===== config.mk =====
export PLATFORM = ihp-sg13g2
export DESIGN_NAME = adaptive_filter_seq
export DESIGN_NICKNAME = d
export VERILOG_FILES = /design/src/rtl/adaptive_pkg.sv /design/src/rtl/adaptive_phase_cnt.sv /design/src/rtl/adaptive_filter_seq.sv
export SDC_FILE = /design/constraint.sdc
export NUM_CORES = 1
export LEC_CHECK = 0
export ABC_AREA = 1
export BUFFER_PORTS_ARGS = -buffer_cell sg13g2_buf_2
export CAP_MARGIN = 20
export CORE_MARGIN = 35
export CORE_UTILIZATION = 40
export CTS_BUF_LIST = sg13g2_buf_4 sg13g2_buf_8 sg13g2_buf_16
export DETAILED_ROUTE_END_ITERATION = 16
export SETUP_SLACK_MARGIN = 0.02
export SYNTH_ARGS = -nofsm -noshare
export SYNTH_HDL_FRONTEND = slang
export SYNTH_SLANG_ARGS = --single-unit

===== constraint.sdc =====
create_clock -name clk_i -period 2.2 [get_ports clk_i]
set_input_delay 0.22 -clock clk_i [delete_from_list [all_inputs] [get_ports clk_i]]
set_output_delay 0.22 -clock clk_i [all_outputs]
set_load 0.02 [all_outputs]

===== src/rtl/adaptive_pkg.sv =====
// Shared types and default constants for the adaptive filter frame sequencer.
package adaptive_pkg;

  typedef enum logic [2:0] {
    ST_IDLE = 3'd0,
    ST_FILT = 3'd1,
    ST_DIV  = 3'd2,
    ST_UPD  = 3'd3,
    ST_DONE = 3'd4
  } state_e;

  localparam int NTAPS_DEF    = 32;
  localparam int FILT_CYC_DEF = 35;
  localparam int DIV_TMO_DEF  = 64;
  localparam int FCNT_W_DEF   = 16;
  localparam int IDX_W        = $clog2(NTAPS_DEF);
  localparam int CNT_W        = 8;

  // Counter preset on entry to a phase; the counter then runs down to zero.
  function automatic logic [CNT_W-1:0] phase_load(input state_e st, input int filt_cyc,
                                                   input int div_tmo, input int ntaps);
    case (st)
      ST_FILT: return CNT_W'(filt_cyc - 1);
      ST_DIV:  return CNT_W'(div_tmo - 1);
      ST_UPD:  return CNT_W'(ntaps - 1);
      default: return {CNT_W{1'b0}};
    endcase
  endfunction

endpackage


===== src/rtl/adaptive_phase_cnt.sv =====
// Loadable down-counter with terminal flag; times the FILT, DIV-timeout and UPD phases.
module adaptive_phase_cnt
  import adaptive_pkg::*;
#(
  parameter int W = CNT_W
)(
  input  logic         clk_i,
  input  logic         rst_i,
  input  logic         load_i,
  input  logic [W-1:0] load_val_i,
  output logic         term_o
);

  logic [W-1:0] cnt_q, cnt_d;

  always_comb begin
    cnt_d = cnt_q;
    if (load_i) begin
      cnt_d = load_val_i;
    end else if (cnt_q != {W{1'b0}}) begin
      cnt_d = cnt_q - {{(W-1){1'b0}}, 1'b1};
    end else begin
      cnt_d = cnt_q;
    end
  end

  always_ff @(posedge clk_i) begin
    if (rst_i) begin
      cnt_q <= {W{1'b0}};
    end else begin
      cnt_q <= cnt_d;
    end
  end

  assign term_o = (cnt_q == {W{1'b0}});

endmodule


===== src/rtl/adaptive_filter_seq.sv =====
// Frame sequencer for the NLMS adaptive filter: IDLE -> FILT -> DIV -> UPD -> DONE per sample.
// Optional ADAPT_WARMUP_EN: suppress weight updates until the delay line has filled.
module adaptive_filter_seq
  import adaptive_pkg::*;
#(
  parameter int NTAPS    = NTAPS_DEF,
  parameter int FILT_CYC = FILT_CYC_DEF,
  parameter int DIV_TMO  = DIV_TMO_DEF,
  parameter int FCNT_W   = FCNT_W_DEF
)(
  input  logic                     clk_i,
  input  logic                     rst_i,
  input  logic                     sample_valid_i,
  output logic                     sample_ready_o,
  input  logic                     abort_i,
  output logic                     filt_state_o,
  output logic                     div_state_o,
  output logic                     div_start_o,
  input  logic                     div_done_i,
  output logic                     upd_en_o,
  output logic [$clog2(NTAPS)-1:0] upd_idx_o,
  output logic                     upd_last_o,
  output logic                     frame_done_o,
  output logic                     div_err_o,
  output logic [FCNT_W-1:0]        frame_cnt_o,
`ifdef ADAPT_WARMUP_EN
  output logic                     warm_o,
`endif
  output logic                     busy_o
);

  localparam int IW = $clog2(NTAPS);

  state_e            state_q, state_d;
  logic              term_s, load_s, tmo_s, warm_s;
  logic [CNT_W-1:0]  load_val_s;
  logic [IW-1:0]     upd_idx_q, upd_idx_d;
  logic [FCNT_W-1:0] frame_cnt_q;
  logic              ready_q, filt_q, div_q, start_q, upd_q, last_q, done_q, err_q, busy_q;

  assign load_s     = (state_d != state_q);
  assign load_val_s = phase_load(state_d, FILT_CYC, DIV_TMO, NTAPS);

  adaptive_phase_cnt #(.W(CNT_W)) u_phase_cnt (
    .clk_i      (clk_i),
    .rst_i      (rst_i),
    .load_i     (load_s),
    .load_val_i (load_val_s),
    .term_o     (term_s)
  );

  always_comb begin
    state_d = state_q;
    tmo_s   = 1'b0;
    case (state_q)
      ST_IDLE: if (sample_valid_i && ready_q && !abort_i) state_d = ST_FILT;
               else state_d = ST_IDLE;
      ST_FILT: if (abort_i) state_d = ST_IDLE;
               else if (term_s) state_d = ST_DIV;
               else state_d = ST_FILT;
      // div_done takes priority over a timeout landing in the same cycle
      ST_DIV: begin
        if (abort_i) state_d = ST_IDLE;
        else if (div_done_i) state_d = warm_s ? ST_UPD : ST_DONE;
        else if (term_s) begin
          state_d = ST_DONE;
          tmo_s   = 1'b1;
        end else state_d = ST_DIV;
      end
      ST_UPD:  if (abort_i) state_d = ST_IDLE;
               else if (term_s) state_d = ST_DONE;
               else state_d = ST_UPD;
      ST_DONE: state_d = ST_IDLE;
      default: state_d = ST_IDLE;
    endcase
    if (state_d == ST_UPD && state_q == ST_UPD) upd_idx_d = upd_idx_q + IW'(1);
    else upd_idx_d = {IW{1'b0}};
  end

  // Outputs are registered from the next state so they line up with the state they describe
  always_ff @(posedge clk_i) begin
    if (rst_i) begin
      state_q     <= ST_IDLE;
      ready_q     <= 1'b1;
      filt_q      <= 1'b0;
      div_q       <= 1'b0;
      start_q     <= 1'b0;
      upd_q       <= 1'b0;
      upd_idx_q   <= {IW{1'b0}};
      last_q      <= 1'b0;
      done_q      <= 1'b0;
      err_q       <= 1'b0;
      busy_q      <= 1'b0;
      frame_cnt_q <= {FCNT_W{1'b0}};
    end else begin
      state_q   <= state_d;
      ready_q   <= (state_d == ST_IDLE);
      filt_q    <= (state_d == ST_FILT);
      div_q     <= (state_d == ST_DIV);
      start_q   <= (state_d == ST_DIV) && (state_q != ST_DIV);
      upd_q     <= (state_d == ST_UPD);
      upd_idx_q <= upd_idx_d;
      last_q    <= (state_d == ST_UPD) && (upd_idx_d == IW'(NTAPS - 1));
      done_q    <= (state_d == ST_DONE);
      busy_q    <= (state_d != ST_IDLE);
      err_q     <= err_q | tmo_s;
      if (state_d == ST_DONE && state_q != ST_DONE) frame_cnt_q <= frame_cnt_q + FCNT_W'(1);
      else frame_cnt_q <= frame_cnt_q;
    end
  end

`ifdef ADAPT_WARMUP_EN
  localparam int WW = $clog2(NTAPS + 3);
  localparam logic [WW-1:0] WARM_MAX = WW'(NTAPS + 2);

  logic [WW-1:0] warm_cnt_q, warm_cnt_d;
  logic          frame_warm_q, warm_q, accept_s;

  assign accept_s = (state_q == ST_IDLE) && (state_d == ST_FILT);
  assign warm_s   = frame_warm_q;

  always_comb begin
    warm_cnt_d = warm_cnt_q;
    if (accept_s && warm_cnt_q != WARM_MAX) warm_cnt_d = warm_cnt_q + WW'(1);
    else warm_cnt_d = warm_cnt_q;
  end

  // A frame is warm if the line was already full when its sample arrived
  always_ff @(posedge clk_i) begin
    if (rst_i) begin
      warm_cnt_q   <= {WW{1'b0}};
      frame_warm_q <= 1'b0;
      warm_q       <= 1'b0;
    end else begin
      warm_cnt_q   <= warm_cnt_d;
      frame_warm_q <= accept_s ? (warm_cnt_q == WARM_MAX) : frame_warm_q;
      warm_q       <= (state_d == ST_IDLE) ? (warm_cnt_d == WARM_MAX) : warm_q;
    end
  end

  assign warm_o = warm_q;
`else
  assign warm_s = 1'b1;
`endif

  assign sample_ready_o = ready_q;
  assign filt_state_o   = filt_q;
  assign div_state_o    = div_q;
  assign div_start_o    = start_q;
  assign upd_en_o       = upd_q;
  assign upd_idx_o      = upd_idx_q;
  assign upd_last_o     = last_q;
  assign frame_done_o   = done_q;
  assign div_err_o      = err_q;
  assign frame_cnt_o    = frame_cnt_q;
  assign busy_o         = busy_q;

endmodule


After elaboration in Yosys (flattened, before gate mapping)
Cells that the tools add are included.
{"block": "op_classes", "addsub": 3, "eq_ne": 11, "n_mux": 17, "bitwise": 1, "n_reduce_logical": 13}
{"cell": "case mux 6 bit (3 select lines)", "n": 1}
{"cell": "adder 16 x 1 -> 16 bit (second input constant)", "n": 1}
{"cell": "two-way mux 8 bit", "n": 2}
{"cell": "two-way mux 3 bit", "n": 5}
{"cell": "== test 3 x 2 -> 1 bit (second input constant)", "n": 4}
{"cell": "case mux 3 bit (4 select lines)", "n": 1}
{"cell": "zero test 8 bit", "n": 1}
{"cell": "nonzero test 8 bit", "n": 1}
{"cell": "subtractor 8 x 1 -> 8 bit (second input constant)", "n": 1}
{"cell": "== test 3 x 1 -> 1 bit (second input constant)", "n": 2}
{"cell": "logical AND 1 bit", "n": 6}
{"cell": "zero test 3 bit", "n": 2}
{"cell": "adder 5 x 1 -> 5 bit (second input constant)", "n": 1}
{"cell": "== test 5 bit (second input constant)", "n": 1}
{"cell": "two-way mux 1 bit", "n": 5}
{"cell": "two-way mux 5 bit", "n": 1}
{"cell": "two-way mux 2 bit", "n": 2}
{"cell": "== test 3 bit (second input constant)", "n": 1}
{"cell": "!= test 3 x 2 -> 1 bit (second input constant)", "n": 1}
{"cell": "!= test 3 bit", "n": 1}
{"cell": "!= test 3 bit (second input constant)", "n": 1}
{"cell": "nonzero test 3 bit", "n": 1}
{"cell": "nonzero test 2 bit", "n": 1}
{"cell": "zero test 1 bit", "n": 1}
{"cell": "bitwise OR 1 bit", "n": 1}
{"block": "word_totals", "regBits": 41, "input_bits": 5, "output_inout_bits": 30, "elab_cells": 58}

Depth between registers and ports, before layout
Gate-level depths: netlist (run 1).
{"block": "depth", "word_depth": 10, "mapped_depth": 12, "mapped_depth_nobuf": 12}

Modules after synthesis
A second synthesis (run 1) with hierarchy kept.
{"block": "unflattened", "hier_cells": 245, "hier_area_um2": 3574.3}
{"module": "adaptive_filter_seq", "instances": 1, "cells_each": 175, "area_per_inst_um2": 2698.0, "seq_area_each_um2": 1567.6}
{"module": "adaptive_phase_cnt", "instances": 1, "cells_each": 70, "area_per_inst_um2": 876.3, "seq_area_each_um2": 391.9}

Worst setup path before layout (run 1)
OpenSTA, ideal clock, no wires.
{"block": "synth_timing", "kind": "reg2reg", "from": "register u_phase_cnt.cnt_q[0]", "to": "register u_phase_cnt.cnt_q[1]", "setup_time_ps": 125, "arrival_ps": 1499, "required_ps": 2075, "setup_slack_ps": 575, "path_stages_with_launch": 12, "path_buffers": 0, "synth_period_minus_slack_ps": 1625, "cell_sequence": "dfrbpq_1 > nor2_2 > nand4_1 > nor3_2 > nand2_2 > nand3_1 > o21ai_1 > nor2_2 > xnor2_1 > nand2_2 > o21ai_1 > nor2_1"}
{"block": "synth_between", "elab_chain_len": 8, "elab_cells_between_ends": 19, "classes_between": "add/sub (1); eq/ne (4); mux (11); reduce/logical (3)"}
{"element": "start, declared", "line_no": "adaptive_phase_cnt.sv:14", "rtl": "logic [W-1:0] cnt_q, cnt_d;"}
{"element": "start signal, assigned", "line_no": "adaptive_phase_cnt.sv:29", "rtl": "cnt_q <= {W{1'b0}};"}
{"element": "start signal, assigned", "line_no": "adaptive_phase_cnt.sv:31", "rtl": "cnt_q <= cnt_d;"}
{"element": "zero test 8 bit", "line_no": "adaptive_phase_cnt.sv:35", "rtl": "assign term_o = (cnt_q == {W{1'b0}});"}
{"element": "two-way mux 3 bit", "line_no": "adaptive_filter_seq.sv:65", "rtl": "else if (term_s) begin"}
{"element": "two-way mux 3 bit", "line_no": "adaptive_filter_seq.sv:64", "rtl": "else if (div_done_i) state_d = warm_s ? ST_UPD : ST_DONE;"}
{"element": "two-way mux 3 bit", "line_no": "adaptive_filter_seq.sv:63", "rtl": "if (abort_i) state_d = ST_IDLE;"}
{"element": "case mux 3 bit (4 select lines)", "line_no": "adaptive_filter_seq.sv:55", "rtl": "case (state_q)"}
{"element": "== test 3 x 2 -> 1 bit / == test 3 x 1 -> 1 bit (equally long branches)", "line_no": "adaptive_pkg.sv:22", "rtl": "case (st)"}
{"element": "case mux 6 bit (3 select lines)", "line_no": "adaptive_pkg.sv:22"}
{"element": "two-way mux 8 bit", "line_no": "adaptive_phase_cnt.sv:18", "rtl": "if (load_i) begin"}
Parallel ways exist; a longest one is shown, timed or not. The select of a mux whose other input is x is not followed.
A chain may end at the register's enable or synchronous reset.

Final worst setup path (run 1)
{"block": "layout_timing", "from": "register u_phase_cnt.cnt_q[0]", "to": "register u_phase_cnt.cnt_q[5]"}
The elaborated chain is that of the path after synthesis.

==> run summary, run 1 <==
RSZ-0062 raised after global routing = no
Req. time, crit path = 2.30 ns
Fin crit period = 1.89 ns
Peak supply drop = 3.52 mV
Metal3 usage = 5.09%
Area growth from synthesis to layout = 21.2%
Setup TNS = 0 ns
Initial antenna violation count = 0
Final Hold Vio Count = 0
Final period util = 85.8%
Most frequent cells after synthesis = nor2_1, dfrbpq_1, inv_1
Initial Utilization = 42.9%
Vias in the first global route = 1578
Mapped Cells = 221
Die width = 163 microns
Global-route usage over all layers = 3.35%
Total gr overflow = 0
Die area = 26600 sq um
Largest net degree at the start of global routing = 9
DRC errors left = 0
Most common cell in the netlist = nor2_1
Iteration-0 DRC Markers = 76
# Taps = 0
Power density over cell area = 383 nW/um^2
CTS Sinks = 40
Clk root buf = buf_4
Insertion delay of the later-clocked pin in the worst-skew pair = 0.23 ns
Metal4 Resource Use GR = 0%
Die height = 163 microns
Via density = 5.06
CTS Buf Count = 9
Via Count = 1544
Critical path type = reg2reg
Slew headroom = 88.4%
Fin nets = 312
FMAX = 530 MHz
Crit path capture type = flop
Outcome = complete, no violations
Post-CTS Hold Fix Bufs = 0
# port buffers = 34
Share of cells above drive strength 1 = 16.1%
Yosys warns = 1
Synth top area cells = dfrbpq_1, nor2_1, nor3_1, inv_1, nand3_1
ANT cells = 0
Seq/Total Area, Yosys = 56.4%
Syn avg cell area = 15.7 sq um
# setup viols final = 0
Cell Area, Synth = 3470 sq um
Final ANT Viol Nets = 0
Post-detailed-route wirelength per cell = 20.3 microns
Leakage power figure = 252 nW
Post-DP HPWL = 5.15 mm
Metal2 Use GR = 8.69%
Seq cells post-synth = 40
Core area = 8100 sq um
WP data arrival = 1.99 ns
Row count = 23
Design area = 4210 sq um
First drt pass iteration count = 4
H-tree Lvls = 3
CP Max Fanout = 5
IO Pins = 35
Final Max Slew Viols = 0
Max-fanout violation count = 0
Worst Skew = 0.00566 ns
Placer Congestion = 0.489
Routed WL = 6.19 mm
Worst-Margin Slew = 0.291 ns
Main flop type after synthesis = dfrbpq_1
Critical Path Source Type = flop
Gr busiest metal = Metal2
Clk pin slew, worst setup/hold paths = 0.04 ns
Post-synth top area share = 56.4%
Hold WC Path Type = in2reg
Bufs on Longest Clock Path = 2
Post-CTS setup buffer count = 0
Dpl cell area = 4080 sq um
Library cells used by synthesis = 21
Max-Cap Viols = 0
First-pass GRT wire length = 9.78 mm
CTS tree = done
Post-cts gate resize count = 0
Post-synth top area cell = dfrbpq_1
registers in the layout, indices dropped and copies added, names as in the netlist, 3 cells and up:
register           flops
frame_cnt_o           16
state_q                3
u_phase_cnt.cnt_q      8
upd_idx_o              5
through the flow:
| stage | instances | hold WS [ns] | utilization (%) | worst slack (ns) | power, mW |
|---|---|---|---|---|---|
| 5_1_grt | 305 | 0.153 | 52.0 | 0.123 | 1.69 |
| 6_report | 305 | 0.162 | 52.0 | 0.313 | 1.61 |
| 3_3_place_gp | 296 | 0.288 | 50.4 | 0.363 | 1.32 |
| 2_1_floorplan | 260 | 0.304 | - | 0.575 | 1.27 |
| 3_5_place_dp | 296 | 0.290 | 50.4 | 0.321 | 1.32 |
| 4_1_cts | 305 | 0.155 | 52.0 | 0.308 | 1.63 |
layout by cell type, fill, tap and decap left out, drive strengths merged, types with 6 or more instances in the layout:
master   n
xnor2    6
a21oi    9
dfrbpq  40
tiehi   40
nand4    7
nor2    45
nand2   16
nand3   11
inv     31
nor2b    6
nor4     6
buf     48
nor3    25
report_power, final:
part	internal [mW]	total, mW	switching, mW
combinational	0.0972	0.243	0.146
sequential	1.05	1.06	0.0196
clock	0.150	0.305	0.155
total	1.29	1.61	0.321
path summary, 6_finish.rpt:
path                                            from              endpoint  slack, ns  cells after the start
worst max register to register  u_phase_cnt.cnt_q[0]  u_phase_cnt.cnt_q[5]       0.31                     11
worst max-delay path            u_phase_cnt.cnt_q[0]  u_phase_cnt.cnt_q[5]       0.31                     11
worst min-delay path                           rst_i             div_err_o       0.16                      2
worst min register to register             div_err_o             div_err_o       0.30                      2
worst max-delay path, stage by stage (launching register included):
cell and delay [ns]:
dfrbpq_1 0.21, nor2_2 0.09, nand4_1 0.22, nor3_2 0.19, nand2_2 0.12, nand3_1 0.09
nand2_1 0.11, nor2_2 0.11, xnor2_1 0.20, nand2_2 0.08, o21ai_1 0.25, nor2_1 0.08
layout make-up:
| class | count | area [sq um] |
|---|---|---|
| clock buffers | 9 | 131 |
| tie cells | 40 | 290 |
| fillers | 497 | 3880 |
| repair buffers | 39 | 345 |
| inverters | 31 | 169 |
| multi-input cells | 146 | 1320 |
| flip-flops and latches | 40 | 1960 |
layer usage:
metal,wire (microns),vias up
Metal5,0,-
Metal4,39,0
Metal3,2590,14
Metal2,3560,644
Metal1,-,886
kinds of logic after synthesis:
kind of cell,after synthesis,synth area share [%]
other cells,1,0.209
buf+inv,34,5.48
flops,40,56.4
compound gates,15,4.07
simple gates,122,30.1
xor+xnor,9,3.76
No activity file was read; power rests on OpenSTA's default activity.
==> run 2: changes to the inputs <==
CELL_PAD_IN_SITES_DETAIL_PLACEMENT = 1   (was unset)
CELL_PAD_IN_SITES_GLOBAL_PLACEMENT = 2   (was unset)
CORE_ASPECT_RATIO = 0.8   (was unset)
CORE_UTILIZATION = 36   (was 40)
PLACE_DENSITY_LB_ADDON = 0.1   (was unset)
==> run summary, run 2 (synthesis gave the netlist of run 1 again) <==
# setup viols final = 0
ANT cells = 0
Placer Congestion = 0.489
Max-fanout violation count = 0
Initial Utilization = 38.2%
First-pass GRT wire length = 11.1 mm
Max-Cap Viols = 0
RSZ-0062 raised after global routing = no
Post-detailed-route wirelength per cell = 23.4 microns
Setup TNS = 0 ns
Area growth from synthesis to layout = 21.2%
Post-CTS setup buffer count = 0
First drt pass iteration count = 4
IO Pins = 35
# port buffers = 34
Vias in the first global route = 1751
Fillers = 653
Fin nets = 312
CTS Buf Count = 9
Clk root buf = buf_4
Via density = 5.18
Routed WL = 7.12 mm
Insertion delay of the later-clocked pin in the worst-skew pair = 0.23 ns
# Taps = 0
DRC errors left = 0
Max reg flops = 16
Bufs on Longest Clock Path = 2
Peak supply drop = 3.97 mV
Die height = 158 microns
FMAX = 509 MHz
WP data arrival = 2.06 ns
Post-cts gate resize count = 0
Share of cells above drive strength 1 = 16.1%
Final Max Slew Viols = 0
Iteration-0 DRC Markers = 78
Via Count = 1579
Clk pin slew, worst setup/hold paths = 0.04 ns
Most frequent cells in the layout = nor2_1, dfrbpq_1, tiehi, buf_2, inv_1
CTS tree = done
Critical Path Source Type = flop
Power density over cell area = 388 nW/um^2
Core area = 9100 sq um
Worst Skew = 0.00739 ns
CTS Sinks = 40
Hold_ws = 0.181 ns
Die area = 28400 sq um
Leakage power figure = 292 nW
Final period util = 89.4%
Crit path capture type = flop
CP Max Fanout = 7
Initial antenna violation count = 0
H-tree Lvls = 3
Critical path type = reg2reg
Die width = 180 microns
Req. time, crit path = 2.30 ns
Worst-Margin Slew = 0.300 ns
Global-route usage over all layers = 3.58%
Final ANT Viol Nets = 0
Post-DP HPWL = 5.75 mm
Largest net degree at the start of global routing = 9
Row count = 22
Most common cell after layout, fill and taps aside = nor2_1
Slew headroom = 88.0%
Fin crit period = 1.97 ns
Post-CTS Hold Fix Bufs = 0
Final Hold Vio Count = 0
Total gr overflow = 0
Hold WC Path Type = in2reg
Outcome = complete, no violations
-- run 2: cell counts in the layout (fill, tap and decap cells not counted) --
Identical to the previous run, type by type.
-- run 2: critical path, stage by stage, from the launching register on --
cell and delay, ns:
dfrbpq_1 0.20, nor2_2 0.09, nand4_1 0.22, nor3_2 0.19, nand2_2 0.15, nand3_1 0.13
o21ai_1 0.10, nor2_2 0.09, xnor2_1 0.23, nand2_2 0.09, buf_1 0.15, nor2_1 0.08
nor2_1 0.05, nor2_1 0.06
-- run 2: layout make-up --
type | count | area, sq um | area share [%]
Clock buffer | 9 | 131 | 3.10
Inverter | 31 | 169 | 4.01
Multi-Input combinational cell | 146 | 1320 | 31.3
Sequential cell | 40 | 1960 | 46.5
Tie cell | 40 | 290 | 6.89
Timing Repair Buffer | 39 | 345 | 8.19
-- run 2: final timing paths --
path | start | to | slack, ns | cells after the start
min | rst_i | u_phase_cnt.cnt_q[0] | 0.18 | 2
max reg2reg | u_phase_cnt.cnt_q[0] | u_phase_cnt.cnt_q[3] | 0.23 | 13
min reg2reg | div_err_o | div_err_o | 0.30 | 2
max | u_phase_cnt.cnt_q[0] | u_phase_cnt.cnt_q[3] | 0.23 | 13
-- run 2: routing by layer --
layer | wire (microns) | GRT usage (%) | vias up | part of all wire, %
Metal1 | - | - | 886 | -
Metal2 | 3550 | 7.93 | 685 | 50
Metal3 | 3550 | 6.53 | 8 | 50
Metal4 | 26 | 0 | 0 | 0.36
Metal5 | 0 | 0 | - | 0
-- run 2: through the flow --
| step | utilization [%] | worst slack (ns) | cells | cell area, sq um | power [mW] |
|---|---|---|---|---|---|
| 2_1_floorplan | - | 0.575 | 260 | 3760 | 1.27 |
| 5_1_grt | 46.3 | 0.0310 | 305 | 4210 | 1.71 |
| 6_report | 46.3 | 0.234 | 305 | 4210 | 1.63 |
| 3_5_place_dp | 44.8 | 0.250 | 296 | 4080 | 1.33 |
| 3_3_place_gp | 44.8 | 0.226 | 296 | 4080 | 1.33 |
| 4_1_cts | 46.3 | 0.205 | 305 | 4210 | 1.65 |
-- run 2: where the power goes --
| part | internal (mW) | switching (mW) |
|---|---|---|
| clock network | 0.150 | 0.163 |
| logic | 0.0974 | 0.159 |
| registers | 1.04 | 0.0188 |
| total | 1.29 | 0.341 |
==> run 3: changes to the inputs <==
BUFFER_PORTS_ARGS = -buffer_cell sg13g2_buf_1   (was -buffer_cell sg13g2_buf_2)
CORE_UTILIZATION = 32   (was 36)
PLACE_DENSITY = 0.81   (was unset)
PLACE_DENSITY_LB_ADDON = unset   (was 0.1)
clock period = 1.75 ns   (was 2.2 ns; I/O delays follow)
==> run summary, run 3 (synthesis gave the netlist of run 1 again) <==
FF-to-FF Start = u_phase_cnt.cnt_q[1]
Via density = 5.11
CTS Buf Count = 9
Routed WL = 7.60 mm
# setup viols final = 0
Iteration-0 DRC Markers = 79
Via Count = 1681
Dpl cell area = 4100 sq um
Max-fanout violation count = 0
CTS tree = done
IO Pins = 35
CP Max Fanout = 5
Final period util = 96.0%
Reg2reg path depth = 12
Insertion delay of the later-clocked pin in the worst-skew pair = 0.23 ns
Die height = 163 microns
FMAX = 595 MHz
Largest net degree at the start of global routing = 9
Hold WC Path Type = in2reg
ANT cells = 0
Power density over cell area = 487 nW/um^2
# port buffers = 34
Metal3 routed WL = 3.31 mm
Fin nets = 336
Req. time, crit path = 1.86 ns
WL Metal4 = 36 microns
Crit. Startpoint = u_phase_cnt.cnt_q[1]
Placed cells = 307
Final Hold Vio Count = 0
Initial antenna violation count = 0
Clk root buf = buf_4
H-tree Lvls = 3
Reg2Reg Capture Point = u_phase_cnt.cnt_q[5]
Worst Skew = 0.00805 ns
Final Max Slew Viols = 0
Die width = 187 microns
RSZ-0062 raised after global routing = yes
Fin crit period = 1.68 ns
Slew headroom = 87.9%
Max reg flops = 16
Most common cell after layout, fill and taps aside = buf_1
Global-route usage over all layers = 3.45%
Hold_ws = 0.213 ns
First drt pass iteration count = 4
Total gr overflow = 0
Post-DP HPWL = 6.06 mm
Post-layout util = 43.4%
Placer Congestion = 0.480
Fin cells = 329
Max-Cap Viols = 0
Row count = 23
Critical Path Source Type = flop
Max layer used = Metal4
Die area = 30400 sq um
Clk pin slew, worst setup/hold paths = 0.04 ns
First-pass GRT wire length = 11.5 mm
Most frequent cells in the layout = buf_1, nor2_1, tiehi, dfrbpq_1, inv_1
WP data arrival = 1.79 ns
Leakage power figure = 336 nW
Initial Utilization = 34.4%
Metal2 WL = 4.25 mm
Vias in the first global route = 1794
CTS Sinks = 40
Setup TNS = 0 ns
Critical path type = reg2reg
Final ANT Viol Nets = 0
Share of cells above drive strength 1 = 7.60%
DRC errors left = 0
Peak supply drop = 3.40 mV
# Taps = 0
Core area = 10100 sq um
Design area = 4380 sq um
Bufs on Longest Clock Path = 2
Outcome = complete, no violations
Worst-Margin Slew = 0.304 ns
Area growth from synthesis to layout = 26.0%
Crit path capture type = flop
Critical path destination = u_phase_cnt.cnt_q[5]
R2R Setup Slk = 0.07 ns
Post-detailed-route wirelength per cell = 23.1 microns
## run 3: cell count changes in the layout (fill, tap and decap cells not counted)
| cell | change |
|---|---|
| nand2_2 | +1 |
| a21oi_2 | +1 |
| buf_8 | +1 |
| a21oi_1 | -1 |
| buf_1 | +55 |
| nand2_1 | -1 |
| dfrbpq_2 | +2 |
| buf_2 | -32 |
| dfrbpq_1 | -2 |
| nor3_1 | -3 |
| nor3_2 | +3 |
## run 3: layer usage
layer   global-route usage (%)  vias to the layer above
Metal3                    5.83                       12
Metal2                    8.18                      740
Metal4                       0                        0
Metal1                       -                      929
Metal5                       0                        -
## run 3: where the power goes
part           switching [mW]  internal, mW
Sequential             0.0256          1.32
Clock                   0.203         0.188
Combinational           0.224         0.176
Total                   0.452          1.68
## run 3: through the flow
stage	worst slack, ns	total power [mW]
global route	-0.0650	2.24
detailed placement	0.0247	1.68
finish	0.0697	2.13
floorplan	0.125	1.59
CTS	0.0334	2.10
global placement	0.106	1.68
## run 3: worst min-delay path by stage
stage | from | to | cells past startpoint | slack (ns)
CTS | rst_i | u_phase_cnt.cnt_q[0] | 2 | 0.19
floorplan | u_phase_cnt.cnt_q[7] | u_phase_cnt.cnt_q[7] | 2 | 0.30
detailed placement | div_err_o | div_err_o | 2 | 0.29
global route | rst_i | u_phase_cnt.cnt_q[0] | 2 | 0.20
global placement | div_err_o | div_err_o | 2 | 0.29
finish | rst_i | u_phase_cnt.cnt_q[0] | 2 | 0.21
## run 3: layout make-up
type                    instances  area, sq um
fillers                       765         5720
flip-flops and latches         40         1960
multi-input cells             146         1350
repair buffers                 63          477
tie cells                      40          290
inverters                      31          169
clock buffers                   9          131
## run 3: timing repair
action                                  4_1_cts  5_1_grt
endpoints found under the setup margin        4       17
gates cloned                                  0        0
hold buffers                                  0        0
pin swaps                                     1        8
gates resized for setup                       1       10
setup buffers                                 2       11
## run 3: critical path, stage by stage, from the launching register on
cell,delay [ns]
dfrbpq_2,0.20
nor2_2,0.09
nand4_1,0.15
nor3_2,0.18
nand2_2,0.12
nand3_1,0.07
o21ai_1,0.10
nor2_2,0.10
xnor2_1,0.13
nand2_2,0.10
o21ai_1,0.17
buf_2,0.13
nor2_1,0.03
